===== src/rtl/lsu_mem_pkg.sv =====
// Shared types for the load/store controller: access size, FSM state and per-size geometry.
// Ports: none (package).
// size_info() maps an access size to its byte count and the SRAM store byte mask.
package lsu_mem_pkg;

  typedef enum logic [1:0] {
    SZ_B = 2'd0,
    SZ_H = 2'd1,
    SZ_W = 2'd2,
    SZ_X = 2'd3
  } size_e;

  typedef enum logic [1:0] {
    IDLE = 2'd0,
    WR   = 2'd1,
    RD   = 2'd2,
    RESP = 2'd3
  } state_e;

  typedef struct packed {
    logic [2:0] nbytes;
    logic [3:0] wmask;
  } size_info_t;

  // Illegal size reports zero bytes; callers flag it as an error before use.
  function automatic size_info_t size_info(input size_e sz);
    size_info_t info;
    case (sz)
      SZ_B:    begin info.nbytes = 3'd1; info.wmask = 4'b0001; end
      SZ_H:    begin info.nbytes = 3'd2; info.wmask = 4'b0011; end
      SZ_W:    begin info.nbytes = 3'd4; info.wmask = 4'b1111; end
      default: begin info.nbytes = 3'd0; info.wmask = 4'b0000; end
    endcase
    return info;
  endfunction

endpackage


===== src/rtl/lsu_load_ext.sv =====
// Combinational load extension: little-endian raw bytes -> 32-bit sign/zero-extended result.
// Ports: raw (assembled bytes), size (byte/half/word), is_unsigned (zero-extend), result.
// Bytes above the access size are ignored.
module lsu_load_ext
  import lsu_mem_pkg::*;
(
  input  logic [31:0] raw,
  input  logic [1:0]  size,
  input  logic        is_unsigned,
  output logic [31:0] result
);

  always_comb begin
    result = raw;
    case (size_e'(size))
      SZ_B:    result = {{24{~is_unsigned & raw[7]}},  raw[7:0]};
      SZ_H:    result = {{16{~is_unsigned & raw[15]}}, raw[15:0]};
      default: result = raw;
    endcase
  end

endmodule


===== src/rtl/lsu_mem_ctrl.sv =====
// Load/store controller driving a byte-entry SRAM: masked stores, byte-serial loads.
// Ports: req_* (CPU request, valid/ready), rsp_* (response, valid/ready), sram_* (macro pins).
// Out-of-range or illegal-size requests answer with rsp_err and never touch the SRAM pins.
module lsu_mem_ctrl #(
  parameter int ADDR_WIDTH = 13,
  parameter int DATA_WIDTH = 32,
  parameter int NUM_WMASKS = 4,
  parameter int RAM_DEPTH  = 1 << ADDR_WIDTH
) (
  input  logic                  clk,
  input  logic                  rst,
  input  logic                  req_valid,
  output logic                  req_ready,
  input  logic                  req_we,
  input  logic [1:0]            req_size,
  input  logic                  req_unsigned,
  input  logic [ADDR_WIDTH-1:0] req_addr,
  input  logic [DATA_WIDTH-1:0] req_wdata,
  output logic                  rsp_valid,
  input  logic                  rsp_ready,
  output logic [DATA_WIDTH-1:0] rsp_rdata,
  output logic                  rsp_err,
  output logic                  sram_csb,
  output logic                  sram_web,
  output logic [NUM_WMASKS-1:0] sram_wmask,
  output logic [ADDR_WIDTH-1:0] sram_addr,
  output logic [DATA_WIDTH-1:0] sram_din,
  input  logic [DATA_WIDTH-1:0] sram_dout
);
  import lsu_mem_pkg::*;

  state_e                state, state_nxt;
  logic [1:0]            k;
  logic [ADDR_WIDTH-1:0] addr_q;
  size_e                 size_q;
  logic                  uns_q;
  logic [31:0]           raw_q, raw_nxt, ext_out;
  size_info_t            req_info, cur_info;
  logic [ADDR_WIDTH:0]   req_end;
  logic                  req_err, accept, last_wr, last_rd;

  // Only the low byte of each read is meaningful on a byte-entry macro.
  logic unused_bits;
  assign unused_bits = ^{sram_dout[DATA_WIDTH-1:8], cur_info.wmask};

  always_comb begin
    req_info  = size_info(size_e'(req_size));
    cur_info  = size_info(size_q);
    // One extra bit so an access running past the top is caught instead of wrapping.
    req_end   = {1'b0, req_addr} + (ADDR_WIDTH+1)'(req_info.nbytes) - (ADDR_WIDTH+1)'(1);
    req_err   = (req_size == 2'd3) || (req_end > (ADDR_WIDTH+1)'(RAM_DEPTH - 1));
    req_ready = (state == IDLE) && !rst;
    accept    = req_valid && req_ready;
    rsp_valid = (state == RESP);
    // The store pins are held for two cycles to cover the macro's input register.
    last_wr   = (k == 2'd1);
    last_rd   = ({1'b0, k} == cur_info.nbytes - 3'd1);
  end

  always_ff @(posedge clk) begin
    if (rst) state <= IDLE;
    else     state <= state_nxt;
  end

  always_comb begin
    state_nxt = state;
    case (state)
      IDLE:    if (accept)    state_nxt = req_err ? RESP : (req_we ? WR : RD);
      WR:      if (last_wr)   state_nxt = RESP;
      RD:      if (last_rd)   state_nxt = RESP;
      RESP:    if (rsp_ready) state_nxt = IDLE;
      default:                state_nxt = IDLE;
    endcase
  end

  // Byte k arriving this cycle merged in, so the final byte feeds the extender directly.
  always_comb begin
    raw_nxt = raw_q;
    raw_nxt[{k, 3'b000} +: 8] = sram_dout[7:0];
  end

  lsu_load_ext u_ext (
    .raw         (raw_nxt),
    .size        (size_q),
    .is_unsigned (uns_q),
    .result      (ext_out)
  );

  // SRAM pins are registered: they are set up on the edge that enters WR/RD.
  always_ff @(posedge clk) begin
    if (rst) begin
      k          <= 2'd0;
      addr_q     <= '0;
      size_q     <= SZ_B;
      uns_q      <= 1'b0;
      raw_q      <= '0;
      rsp_rdata  <= '0;
      rsp_err    <= 1'b0;
      sram_csb   <= 1'b1;
      sram_web   <= 1'b0;
      sram_wmask <= '0;
      sram_addr  <= '0;
      sram_din   <= '0;
    end else begin
      case (state)
        IDLE: if (accept) begin
          addr_q    <= req_addr;
          size_q    <= size_e'(req_size);
          uns_q     <= req_unsigned;
          k         <= 2'd0;
          raw_q     <= '0;
          rsp_rdata <= '0;
          rsp_err   <= req_err;
          if (!req_err) begin
            sram_csb   <= 1'b0;
            sram_web   <= req_we;
            sram_wmask <= req_we ? NUM_WMASKS'(req_info.wmask) : '0;
            sram_addr  <= req_addr;
            if (req_we) sram_din <= req_wdata;
          end
        end
        WR: begin
          if (last_wr) begin
            k          <= 2'd0;
            sram_csb   <= 1'b1;
            sram_web   <= 1'b0;
            sram_wmask <= '0;
          end else begin
            k <= k + 2'd1;
          end
        end
        RD: begin
          raw_q <= raw_nxt;
          if (last_rd) begin
            k         <= 2'd0;
            rsp_rdata <= DATA_WIDTH'(ext_out);
            sram_csb  <= 1'b1;
          end else begin
            k         <= k + 2'd1;
            sram_addr <= addr_q + ADDR_WIDTH'(k) + ADDR_WIDTH'(1);
          end
        end
        default: ;
      endcase
    end
  end

endmodule


===== config.mk =====
export PLATFORM = ihp-sg13g2
export DESIGN_NAME = lsu_mem_ctrl
export DESIGN_NICKNAME = d
export VERILOG_FILES = /design/src/rtl/lsu_mem_pkg.sv /design/src/rtl/lsu_load_ext.sv /design/src/rtl/lsu_mem_ctrl.sv
export SDC_FILE = /design/constraint.sdc
export NUM_CORES = 1
export LEC_CHECK = 0
export BUFFER_PORTS_ARGS = -buffer_cell sg13g2_buf_2
export CAP_MARGIN = 20
export CORE_MARGIN = 30
export CORE_UTILIZATION = 59
export CTS_CLUSTER_DIAMETER = 100
export CTS_CLUSTER_SIZE = 5
export DETAILED_ROUTE_END_ITERATION = 10
export PLACE_DENSITY = 0.86
export SYNTH_ARGS = -nofsm -noshare
export SYNTH_HDL_FRONTEND = slang
export SYNTH_SLANG_ARGS = --single-unit

===== constraint.sdc =====
create_clock -name clk -period 3 [get_ports clk]
set_input_delay 0.3 -clock clk [delete_from_list [all_inputs] [get_ports clk]]
set_output_delay 0.3 -clock clk [all_outputs]
set_load 0.05 [all_outputs]

# After elaboration in Yosys (flattened, before gate mapping)
# Index checks and enable logic that the tools add are counted.
# word_totals
register_bits	136
output_inout_bits	86
input_bits	85
word_cells	99
# classes
eq_ne	16
bitwise	4
add_sub_neg	7
reduce_logical	19
muxes	37
magnitude_cmp	1
shift	2
# ops
op	n
$pmux 32 s2	3
$mux 32	2
$pmux 7 s3	2
$mux 13	3
$bwmux 32	1
$shift 8x7->32 const A	1
$shiftx 8x7->32	1
$pmux 13 s2	1
$mux 2	9
$mux 4	4
$reduce_and 4->1	4
$add 13x3->14	1
$gt 14x13->1 const B	1
$sub 14x1->14 const B	1
$add 13x1->13 const B	1
$add 13x2->13	1
$eq 2x2->1 const B	5
$ne 2x2->1 const B	5
$eq 2x1->1 const B	4
$pmux 2 s4	1
$pmux 4 s2	1
$mux 1	7
$neg 5->7	1
$logic_not 2->1	3
17 further kinds	23

# Logic depth before layout (Yosys ltp)
# Gate-level depths: netlist of the first run.
# logic_depth
word_depth	9
depth_mapped	12
depth_no_buf	6

# Hierarchy
# From an unflattened synthesis of the first run, not the netlist that was laid out.
# hier_totals
cells_unflattened	814
hier_area_um2	13385.3
# modules_own_cells
module	instances	cells_each	area_each_um2	seq_area_each_um2
lsu_mem_ctrl	1	758	12712.2	6613.5
lsu_load_ext	1	56	673.1	0.0

# Worst setup path after synthesis of the first run
# OpenSTA, ideal clock, no wires.
# synth_path
kind	input to register
startpoint	input port rst
endpoint	register sram_din[10]
t_arrival_ps	1622
t_required_ps	2874
path_stages	9
path_buffers	3
slack_ps	1252
setup_time_ps	126
cell_sequence	buf_4 > nor3_1 > and2_1 > nand2_1 > a21oi_1 > buf_2 > buf_2 > nand2_1 > a21oi_1
# synth_between
elab_chain_cells	4
# synth_lines
element	line	text
start: declaration	lsu_mem_ctrl.sv:11	input logic rst,
$logic_not 1->1	lsu_mem_ctrl.sv:52	req_ready = (state == IDLE) && !rst;
$logic_and 1x1->1	lsu_mem_ctrl.sv:52	
named net req_ready	lsu_mem_ctrl.sv:13	output logic req_ready,
$logic_and 1x1->1	lsu_mem_ctrl.sv:53	accept = req_valid && req_ready;
$reduce_and 4->1 (no line)	-	
end signal: assignment	lsu_mem_ctrl.sv:119	if (req_we) sram_din <= req_wdata;
end: declaration	lsu_mem_ctrl.sv:27	output logic [DATA_WIDTH-1:0] sram_din,
# The timed path passes the listed nets, and every way through them passes these cells.
# A chain may end at the register's enable or synchronous reset.

# Final worst setup path of the first run
# layout_path
startpoint	register k[1]
endpoint	register rsp_rdata[31]
# layout_between
elab_chain_cells	7
elab_cells_between_ends	12
classes_between	add/sub (1); eq/ne (2); shift (2); mux (4); bitwise (2); reduce/logical (1)
# layout_lines
element	line	text
start: declaration	lsu_mem_ctrl.sv:33	logic [1:0] k;
start signal: assignment	lsu_mem_ctrl.sv:129	k <= k + 2'd1;
start signal: assignment	lsu_mem_ctrl.sv:139	k <= k + 2'd1;
$neg 5->7	lsu_mem_ctrl.sv:79	raw_nxt[{k, 3'b000} +: 8] = sram_dout[7:0];
$shiftx 8x7->32 or $shift 8x7->32 (tied branches)	lsu_mem_ctrl.sv:79	
$bwmux 32	lsu_mem_ctrl.sv:79	
$and 1x1->1 (on tied branches)	lsu_load_ext.sv:17, lsu_load_ext.sv:16	
$pmux 32 s2	lsu_load_ext.sv:15	case (size_e'(size))
$mux 32	lsu_mem_ctrl.sv:134	if (last_rd) begin
$pmux 32 s2	lsu_mem_ctrl.sv:105	case (state)
end signal: assignment	lsu_mem_ctrl.sv:136	rsp_rdata <= DATA_WIDTH'(ext_out);
end: declaration	lsu_mem_ctrl.sv:21	output logic [DATA_WIDTH-1:0] rsp_rdata,
# Several ways; a longest one is shown, not always the timed one. The select of a mux whose other input is x is not followed.

==> run metrics, run 1 <==
clock sinks 135; TritonCTS clock tree done; Final Util 77.4%; Starting DRT DRC Count 353; main combinational cell family by area after synthesis simple AND/OR/NAND/NOR gates; initial antenna violation count 0; most common cell after layout, fill and taps aside buf_2; WHS 0.103 ns; max-cap violation count 0; Reg clk slew, reported paths 0.02 ns; Avg Cell Area, Syn approximately 17 µm²; Cell Rows 38; final net count around 1200; Lkg Pwr between 400 and 500 nW; Tapcells 0; sequential share of the synthesized area 53.3%; # diodes 0; Yosys warnings 1; WL per Instance 25.9 µm; Hold Fails Final Rpt 0; largest cells by area after synthesis dfrbpq_1 (53%), nand2_1 (8.2%), a21oi_1 (7.2%); pwr dens 344 mW/mm²; PostCTS Resize Cnt 0; DP Wirelength ~22000 µm; Max Root-Sink Buffers 3; Primary FF master, synth dfrbpq_1; first-pass GRT wire length 42100 µm; final antenna-violating net count 0; DRC Markers 0; Non-Filler Instances 1077; simple-gate share of the synthesized area 18.6%; Hold Crit Class input pin to register; post-synth top area share 53.3%; Worst Tran Pin Value 0.499 ns; Port Buffers 146; register area 0.00661 mm²; Place WS ~0.95 ns; RSZ-0062 raised after global routing false; Die Width 205 µm; status finished with violations; FILL cells 869; io pins 171; clk root buf buf_8; Design Area, Final 0.0161 mm²; share of post-route cells with drive strength above 1 approximately a fifth; Core ar. just over 0.02 mm²; Post-Syn Area 0.0124 mm²; crit path cell chain buf_1 > nor2_1 > mux2_1 > nand4_1 > nor2b_2 > nor2b_2 > buf_1 > buf_1 > a221oi_1; Pins Over Slew Limit 0; critical path endpoint category register; DP Area approximately 0.015 mm²; Yosys cell types 33; pins over their fanout limit 1; XOR/XNOR share of the synthesized area less than 1%; worst-skew pair later-pin latency approximately 0.37 ns; postcts setup bufs 0; Tmin final 1.98 ns; via count just over 6000; total power 5.52 mW; post-synthesis cell count about 740; drt first pass iters 4; final WL ~28000 µm; multi-input combinational cell area 0.00491 mm²; die height just over 200 µm; crit start category register; final RePlAce weighted congestion 0.548; critical path's top delay family simple AND/OR/NAND/NOR gates; Yosys reg bits 135; Area growth syn-to-layout 29.4%; Slew HR between 80% and 90%; complex-gate fraction of the synthesized area about 14%; initial core utilization 59.8%; total CTS buffers 49; most frequent cells in the layout buf_2 (146), nand2_1 (140), dfrbpq_1 (135), tiehi (135), a21oi_1 (98); largest fanout on the critical path 8; final worst setup slack 1.02 ns; GRT Util Overall about 9%; drt via density about 5.6; Clock H-tree levels 5; gr ovfl total 0; mux cell area share after synthesis 5.85%; vias in the first global route 6109; # hold bufs at CTS 0; Critical Path AT 2.21 ns; Setup Viol. Count Final 0; type of the worst setup path register to register; Placed Cells 1021; required time of the critical path 3.23 ns; largest net degree at the start of global routing 17; crit-path max cell delay ~0.4 ns; final setup TNS 0 ns; worst vdd ir between 0.006 and 0.007 V; Crit path top cell by count buf_1; die footprint 0.0420 mm²; Max Fclk 505 MHz; Final Skew 0.0157 ns; failing checks fanout limit; CP Buf/Inv Count 3; Tcrit/Tclk final 66.0%; Slowest-stage cell, CP nor2_1; area leader, netlist dfrbpq_1
power by group:
group	internal [mW]	total (mW)	switching, mW
sequential	2.60	2.65	0.0499
combinational	0.208	0.636	0.427
clock	1.58	2.24	0.650
total	4.39	5.52	1.13
cell type report:
| cell class | count | area share [%] |
|---|---|---|
| tie cells | 135 | 6.10 |
| flip-flops and latches | 135 | 41.2 |
| clock buffers | 49 | 9.37 |
| multi-input cells | 502 | 30.6 |
| clock inverters | 7 | 0.237 |
| inverters | 36 | 1.23 |
| repair buffers | 213 | 11.3 |
logic make-up after synthesis:
logic type | count (synthesis)
other | 1
AOI/OAI and AO/OA | 170
xor gates and xnor gates | 8
DFF | 135
and+or+nand+nor | 284
muxes | 40
buffers and inverters | 98
path summary, 6_finish.rpt:
| path | from | end | slack, ns | cells past startpoint |
|---|---|---|---|---|
| max | k[1] | rsp_rdata[31] | 1.02 | 9 |
| max reg2reg | k[1] | rsp_rdata[31] | 1.02 | 9 |
| min | req_wdata[17] | sram_din[17] | 0.10 | 3 |
| min reg2reg | sram_din[20] | sram_din[20] | 0.30 | 2 |
registers in the layout, summed over array words and instances (netlist names):
signal,count
raw_q,32
rsp_rdata,32
sram_din,32
addr_q,13
sram_addr,13
sram_wmask,3
k,2
size_q,2
state,2
rsp_err,1
sram_csb,1
sram_web,1
uns_q,1
Yosys cell counts (2+ instances only):
master and number:
buf_8 10, nor3_1 5, mux2_1 40, and4_1 3
nand2b_1 8, nor2b_2 3, buf_2 9, a22oi_1 9
xnor2_1 7, nand4_1 6, inv_1 35, buf_4 6
nand3b_1 2, dfrbpq_1 135, or4_1 2, or2_1 11
a21o_1 12, buf_1 37, nor4_1 4, nand3_1 26
nor2_1 50, o21ai_1 22, a221oi_1 28, nand2_1 140
and2_1 6, a21oi_1 98, nor2b_1 16
worst register-to-register path, stage by stage (launching register included):
cell and delay [ns]:
dfrbpq_1 0.22, buf_1 0.15, nor2_1 0.41, mux2_1 0.29, nand4_1 0.08, nor2b_2 0.12
nor2b_2 0.15, buf_1 0.15, buf_1 0.19, a221oi_1 0.11
per-layer routing:
layer / wire, µm / track usage (%) / up-vias
Metal1: - / - / 3162
Metal2: 15700 / 23.9 / 2760
Metal3: 11200 / 12.4 / 159
Metal4: 945 / 0.0210 / 0
Metal5: 0 / 0 / -
Power figures use the tool's default switching activity.
==> run 2: changes to the inputs <==
--- a/config.mk
+++ b/config.mk
@@ -8,11 +8,11 @@
 export BUFFER_PORTS_ARGS = -buffer_cell sg13g2_buf_2
 export CAP_MARGIN = 20
 export CORE_MARGIN = 30
-export CORE_UTILIZATION = 59
+export CORE_UTILIZATION = 55
 export CTS_CLUSTER_DIAMETER = 100
 export CTS_CLUSTER_SIZE = 5
 export DETAILED_ROUTE_END_ITERATION = 10
-export PLACE_DENSITY = 0.86
+export PLACE_DENSITY = 0.8
 export SYNTH_ARGS = -nofsm -noshare
 export SYNTH_HDL_FRONTEND = slang
 export SYNTH_SLANG_ARGS = --single-unit
==> constraint.sdc (replaced) <==
create_clock -name clk -period 2 [get_ports clk]
set_input_delay 0.2 -clock clk [delete_from_list [all_inputs] [get_ports clk]]
set_output_delay 0.2 -clock clk [all_outputs]
set_load 0.05 [all_outputs]
==> run 2 against run 1 <==
The flow still finishes with violations (fanout limit). Maximum frequency up 15%. Setup slack got worse by 0.75 ns. Clock skew fell by 0.010 ns. Sequential power is 50% higher. Non-clock buffer count rose by 31.
==> run metrics, run 2 (same netlist as run 1, synthesis figures left out) <==
initial core utilization 56.2% (-3.6 points); Lkg Pwr 460 nW (+14%); pins over their fanout limit 1 (unchanged); WHS 0.0193 ns (-0.0840 ns); Starting DRT DRC Count 353 (unchanged); DP Area 0.0146 mm² (+0.26%); Top Registers raw_q (32), rsp_rdata (32), sram_din (32); Min-Delay Endpoint sram_din[16]; # diodes 0 (unchanged); first-pass GRT wire length 43500 µm (+3.4%); total power 8.33 mW (+51%); failing checks fanout limit; io pins 171 (unchanged); final WL 29100 µm (+4.2%); share of post-route cells with drive strength above 1 18.2% (-0.43 points); total CTS buffers 49 (unchanged); Pins Over Slew Limit 0 (unchanged); clk root buf buf_8; PostCTS Resize Cnt 0 (unchanged); critical path endpoint category register; vias in the first global route 6216 (+1.8%); clock sinks 135 (unchanged); GRT Util Overall 8.60% (-0.17 points); status finished with violations; Worst Tran Pin Value 0.499 ns (+0.000657 ns); most frequent cells in the layout buf_2 (147), nand2_1 (140), dfrbpq_1 (135), tiehi (135), a21oi_1 (98); DR top layer Metal5; Setup Viol. Count Final 0 (unchanged); gr ovfl total 0 (unchanged); Critical Path AT 1.95 ns (-0.26 ns); Placed Cells 1026 (+0.49%); Final Util 74.8% (-2.5 points); drt via density 5.48 (-3.0%); crit path cell chain buf_1 > nor4_1 > a221oi_1 > a21o_2 > nor2b_2 > nor2b_2 > buf_1 > a221oi_1; Tcrit/Tclk final 86.3% (+20 points); reg2reg start k[0]; worst-skew pair later-pin latency 0.37 ns (about the same); Worst Hold Depth 3 (unchanged); worst vdd ir 0.0226 V (+250%); final RePlAce weighted congestion 0.563 (+2.8%); most common cell after layout, fill and taps aside buf_2; Critical R2R Capture rsp_rdata[30]; Tmin final 1.73 ns (-0.253 ns); final antenna-violating net count 0 (unchanged); via count 6070 (-0.18%); Metal2 wire length 16000 µm (+1.3%); required time of the critical path 2.22 ns (-1.01 ns); Hold Crit Class input pin to register; Place WS 0.206 ns (-0.739 ns); DR WL Metal4 813 µm (-14%); HP Start req_wdata[16]; pwr dens 504 mW/mm² (+47%); DRC Markers 0 (unchanged); crit-path max cell delay 0.30 ns (-0.11 ns); Core ar. 0.0221 mm² (+6.4%); DP Wirelength 21600 µm (-0.17%); RSZ-0062 raised after global routing false; initial antenna violation count 0 (unchanged); die footprint 0.0442 mm² (+5.1%); final worst setup slack 0.274 ns (-0.747 ns); final net count 1188 (+2.7%); Area growth syn-to-layout 33.2%; die height 210 µm (+2.5%); final setup TNS 0 ns (unchanged); Max Fclk 579 MHz (+15%); drt first pass iters 4 (unchanged); Slew HR 80.1% (about the same); TritonCTS clock tree done; Port Buffers 146 (unchanged); Final Skew 0.00566 ns (-0.0100 ns); cells on worst reg2reg path 8 (-1); largest fanout on the critical path 8 (unchanged); Metal3 Wirelength 12300 µm (+9.9%); postcts setup bufs 0 (unchanged); Cell Rows 39 (+2.6%); Max Root-Sink Buffers 3 (unchanged); max-cap violation count 0 (unchanged); Clock H-tree levels 5 (unchanged); WL per Instance 26.2 µm (+1.3%); crit start category register; R2R setup slack 0.27 ns (-0.75 ns); type of the worst setup path register to register; Design Area, Final 0.0165 mm² (+2.9%); Slowest-stage cell, CP a21o_2; Hold Fails Final Rpt 0 (unchanged); Non-Filler Instances 1108 (+2.9%); # hold bufs at CTS 24 (+24); Reg clk slew, reported paths 0.03 ns (about the same); Tapcells 0 (unchanged); largest net degree at the start of global routing 17 (unchanged); Die Width 210 µm (+2.5%); Worst Setup SP k[0]; FILL cells 977 (+12%)
run 2: cell types whose count changed in the layout (fill, tap and decap cells not counted), sizes merged:
cell / delta
dlygate4sd3: +26
buf: +5
run 2: cell type report:
cell class / instances / area (µm²) / area share, %
timing repair buffer: 244 / 2270 / 13.8
clock buffer: 49 / 1500 / 9.10
multi-input combinational: 502 / 4910 / 29.7
tie: 135 / 980 / 5.93
inverter: 36 / 198 / 1.20
sequential: 135 / 6610 / 40.0
clock inverter: 7 / 38.1 / 0.231
run 2: worst max path at each step:
stage / to / depth (start not counted)
after floorplan: sram_din[10] / 9
final: rsp_rdata[30] / 8
after detailed placement: sram_addr[6] / 8
after global placement: sram_addr[0] / 8
after CTS: rsp_rdata[25] / 8
after global routing: rsp_rdata[29] / 8
run 2: critical path: cells and delay by family, from the launching register on:
kind / cells / cell delay (ns)
AO/OA/AOI/OAI: 3 / 0.73
buffers and inverters: 2 / 0.33
AND/OR/NAND/NOR: 3 / 0.26
flip-flops: 1 / 0.25
run 2: metal layers:
metal,GRT usage (%),vias up
Metal1,-,3219
Metal2,22.2,2727
Metal4,0.0784,2
Metal5,0,-
Metal3,13.1,122
run 2: where the power goes:
part	internal [mW]	switching, mW	total, mW
registers	3.90	0.0761	3.98
logic	0.342	0.642	0.984
clock network	2.38	0.992	3.37
total	6.62	1.71	8.33
==> run 3: changes to the inputs <==
--- a/config.mk
+++ b/config.mk
@@ -8,11 +8,12 @@
 export BUFFER_PORTS_ARGS = -buffer_cell sg13g2_buf_2
 export CAP_MARGIN = 20
 export CORE_MARGIN = 30
-export CORE_UTILIZATION = 55
+export CORE_UTILIZATION = 50
 export CTS_CLUSTER_DIAMETER = 100
 export CTS_CLUSTER_SIZE = 5
 export DETAILED_ROUTE_END_ITERATION = 10
-export PLACE_DENSITY = 0.8
+export PLACE_DENSITY = 0.74
+export SKIP_CTS_REPAIR_TIMING = 1
 export SYNTH_ARGS = -nofsm -noshare
 export SYNTH_HDL_FRONTEND = slang
 export SYNTH_SLANG_ARGS = --single-unit
==> constraint.sdc (replaced) <==
create_clock -name clk -period 2 [get_ports clk]
set_input_delay 0.1 -clock clk [delete_from_list [all_inputs] [get_ports clk]]
set_output_delay 0.1 -clock clk [all_outputs]
set_load 0.05 [all_outputs]
==> run 3 against run 2 <==
The flow still finishes with violations (fanout limit). Combinational power rose by 4%. Power is 0.40% higher. Critical path depth is 1 higher. Sequential cell count unchanged. Sequential share of layout area shrank 1.0 points. Register-to-register slack hardly changed. Final cell count grew 2.5%.
==> run metrics, run 3 (same netlist as run 1, synthesis figures left out) <==
# diodes 0 (unchanged); via count 6163 (+1.5%); crit path cell chain buf_1 > nor4_1 > a221oi_1 > a21o_2 > buf_1 > buf_1 > nor2_1 > a21oi_1 > nor2_1; final RePlAce weighted congestion 0.550 (-2.4%); Starting DRT DRC Count 347 (-1.7%); Final Util 69.7% (-5.1 points); Pins Over Slew Limit 0 (unchanged); largest fanout on the critical path 8 (unchanged); Hold Fails Final Rpt 0 (unchanged); Crit path top cell by count buf_1; Worst Tran Pin Value 0.485 ns (-0.0148 ns); pwr dens 493 mW/mm² (-2.2%); required time of the critical path 2.24 ns (+0.02 ns); drt via density 5.43 (-0.97%); Tapcells 0 (unchanged); clk root buf buf_8; final net count 1216 (+2.4%); cells on worst reg2reg path 9 (+1); Top Registers raw_q (32), rsp_rdata (32), sram_din (32); Slowest-stage cell, CP a221oi_1; final WL 28900 µm (-0.61%); Crit path depth 9 (+1); TritonCTS clock tree done; worst vdd ir 0.00874 V (-61%); status finished with violations; io pins 171 (unchanged); R2R setup slack 0.28 ns (about the same); type of the worst setup path register to register; Slew HR 80.7% (+0.59 points); Place WS 0.299 ns (+0.0927 ns); total CTS buffers 49 (unchanged); Cell Rows 41 (+5.1%); Max Root-Sink Buffers 3 (unchanged); Critical Path AT 1.96 ns (about the same); Area growth syn-to-layout 36.7%; Hold Crit Class input pin to register; Reg clk slew, reported paths 0.03 ns (about the same); initial antenna violation count 0 (unchanged); RSZ-0062 raised after global routing false; initial core utilization 51.0% (-5.2 points); DRC Markers 0 (unchanged); gr ovfl total 0 (unchanged); clock sinks 135 (unchanged); vias in the first global route 6161 (-0.88%); die height 218 µm (+3.5%); most common cell after layout, fill and taps aside buf_2; Core ar. 0.0243 mm² (+10%); failing checks fanout limit; GRT Util Overall 7.70% (-0.90 points); Die Width 218 µm (+3.5%); Clock H-tree levels 5 (unchanged); final antenna-violating net count 0 (unchanged); largest net degree at the start of global routing 17 (unchanged); final setup TNS 0 ns (unchanged); DP Wirelength 21900 µm (+1.5%); Worst Hold Depth 3 (unchanged); Port Buffers 146 (unchanged); final worst setup slack 0.284 ns (+0.0102 ns); CP Buf/Inv Count 3 (+1); Tmin final 1.72 ns (-0.0102 ns); Lkg Pwr 578 nW (+26%); Max Fclk 583 MHz (+0.59%); Metal2 wire length 15100 µm (-5.5%); critical path endpoint category register; Final Skew 0.0102 ns (+0.00456 ns); Metal3 Wirelength 12700 µm (+3.3%); DR WL Metal4 1090 µm (+34%); pins over their fanout limit 1 (unchanged); first-pass GRT wire length 41800 µm (-3.9%); max-cap violation count 0 (unchanged); share of post-route cells with drive strength above 1 17.7% (-0.54 points); Setup Viol. Count Final 0 (unchanged); worst-skew pair later-pin latency 0.37 ns (about the same); critical path's top delay family buffers and inverters; drt first pass iters 5 (+1); crit-path max cell delay 0.26 ns (-0.04 ns); Tcrit/Tclk final 85.8% (-0.51 points); most frequent cells in the layout buf_2 (146), nand2_1 (140), dfrbpq_1 (135), tiehi (135), a21oi_1 (98); WL per Instance 25.4 µm (-3.1%); WHS 0.0492 ns (+0.0298 ns); crit start category register; die footprint 0.0473 mm² (+7.1%)
[run 3: routing by layer]
metal	global-route usage [%]	vias up	share of wire, %
Metal3	12.4	121	44
Metal2	19.0	2758	52
Metal5	0	-	0.042
Metal1	-	3282	-
Metal4	0	2	3.8
[run 3: area by class of cell]
cell class | count | area [µm²]
repair buffers | 272 | 2710
inverters | 36 | 198
clock buffers | 49 | 1500
multi-input cells | 502 | 4910
tie cells | 135 | 980
flip-flops and latches | 135 | 6610
clock inverters | 7 | 38.1
fillers | 1147 | 7370
[run 3: worst paths after layout]
| kind | from | to |
|---|---|---|
| worst max register to register | k[0] | rsp_rdata[4] |
| worst min-delay path | req_valid | rsp_err |
| worst max-delay path | k[0] | rsp_rdata[4] |
| worst min register to register | sram_addr[8] | sram_addr[8] |
[run 3: worst reg2reg max path, stage by stage, from the launching register on]
cell	delay, ns
dfrbpq_1	0.25
buf_1	0.19
nor4_1	0.09
a221oi_1	0.26
a21o_2	0.24
buf_1	0.19
buf_1	0.19
nor2_1	0.07
a21oi_1	0.07
nor2_1	0.04
[run 3: power breakdown]
group / internal [mW] / total, mW / switching, mW
combinational: 0.374 / 1.02 / 0.646
clock: 2.38 / 3.37 / 0.991
sequential: 3.90 / 3.98 / 0.0753
[run 3: stage by stage]
stage,instances,cell area (µm²),power (mW)
floorplan,870,13400,4.69
global placement,1028,14600,4.94
detailed placement,1028,14600,4.96
CTS,1084,16100,8.34
global route,1136,17000,8.65
finish,1136,17000,8.37
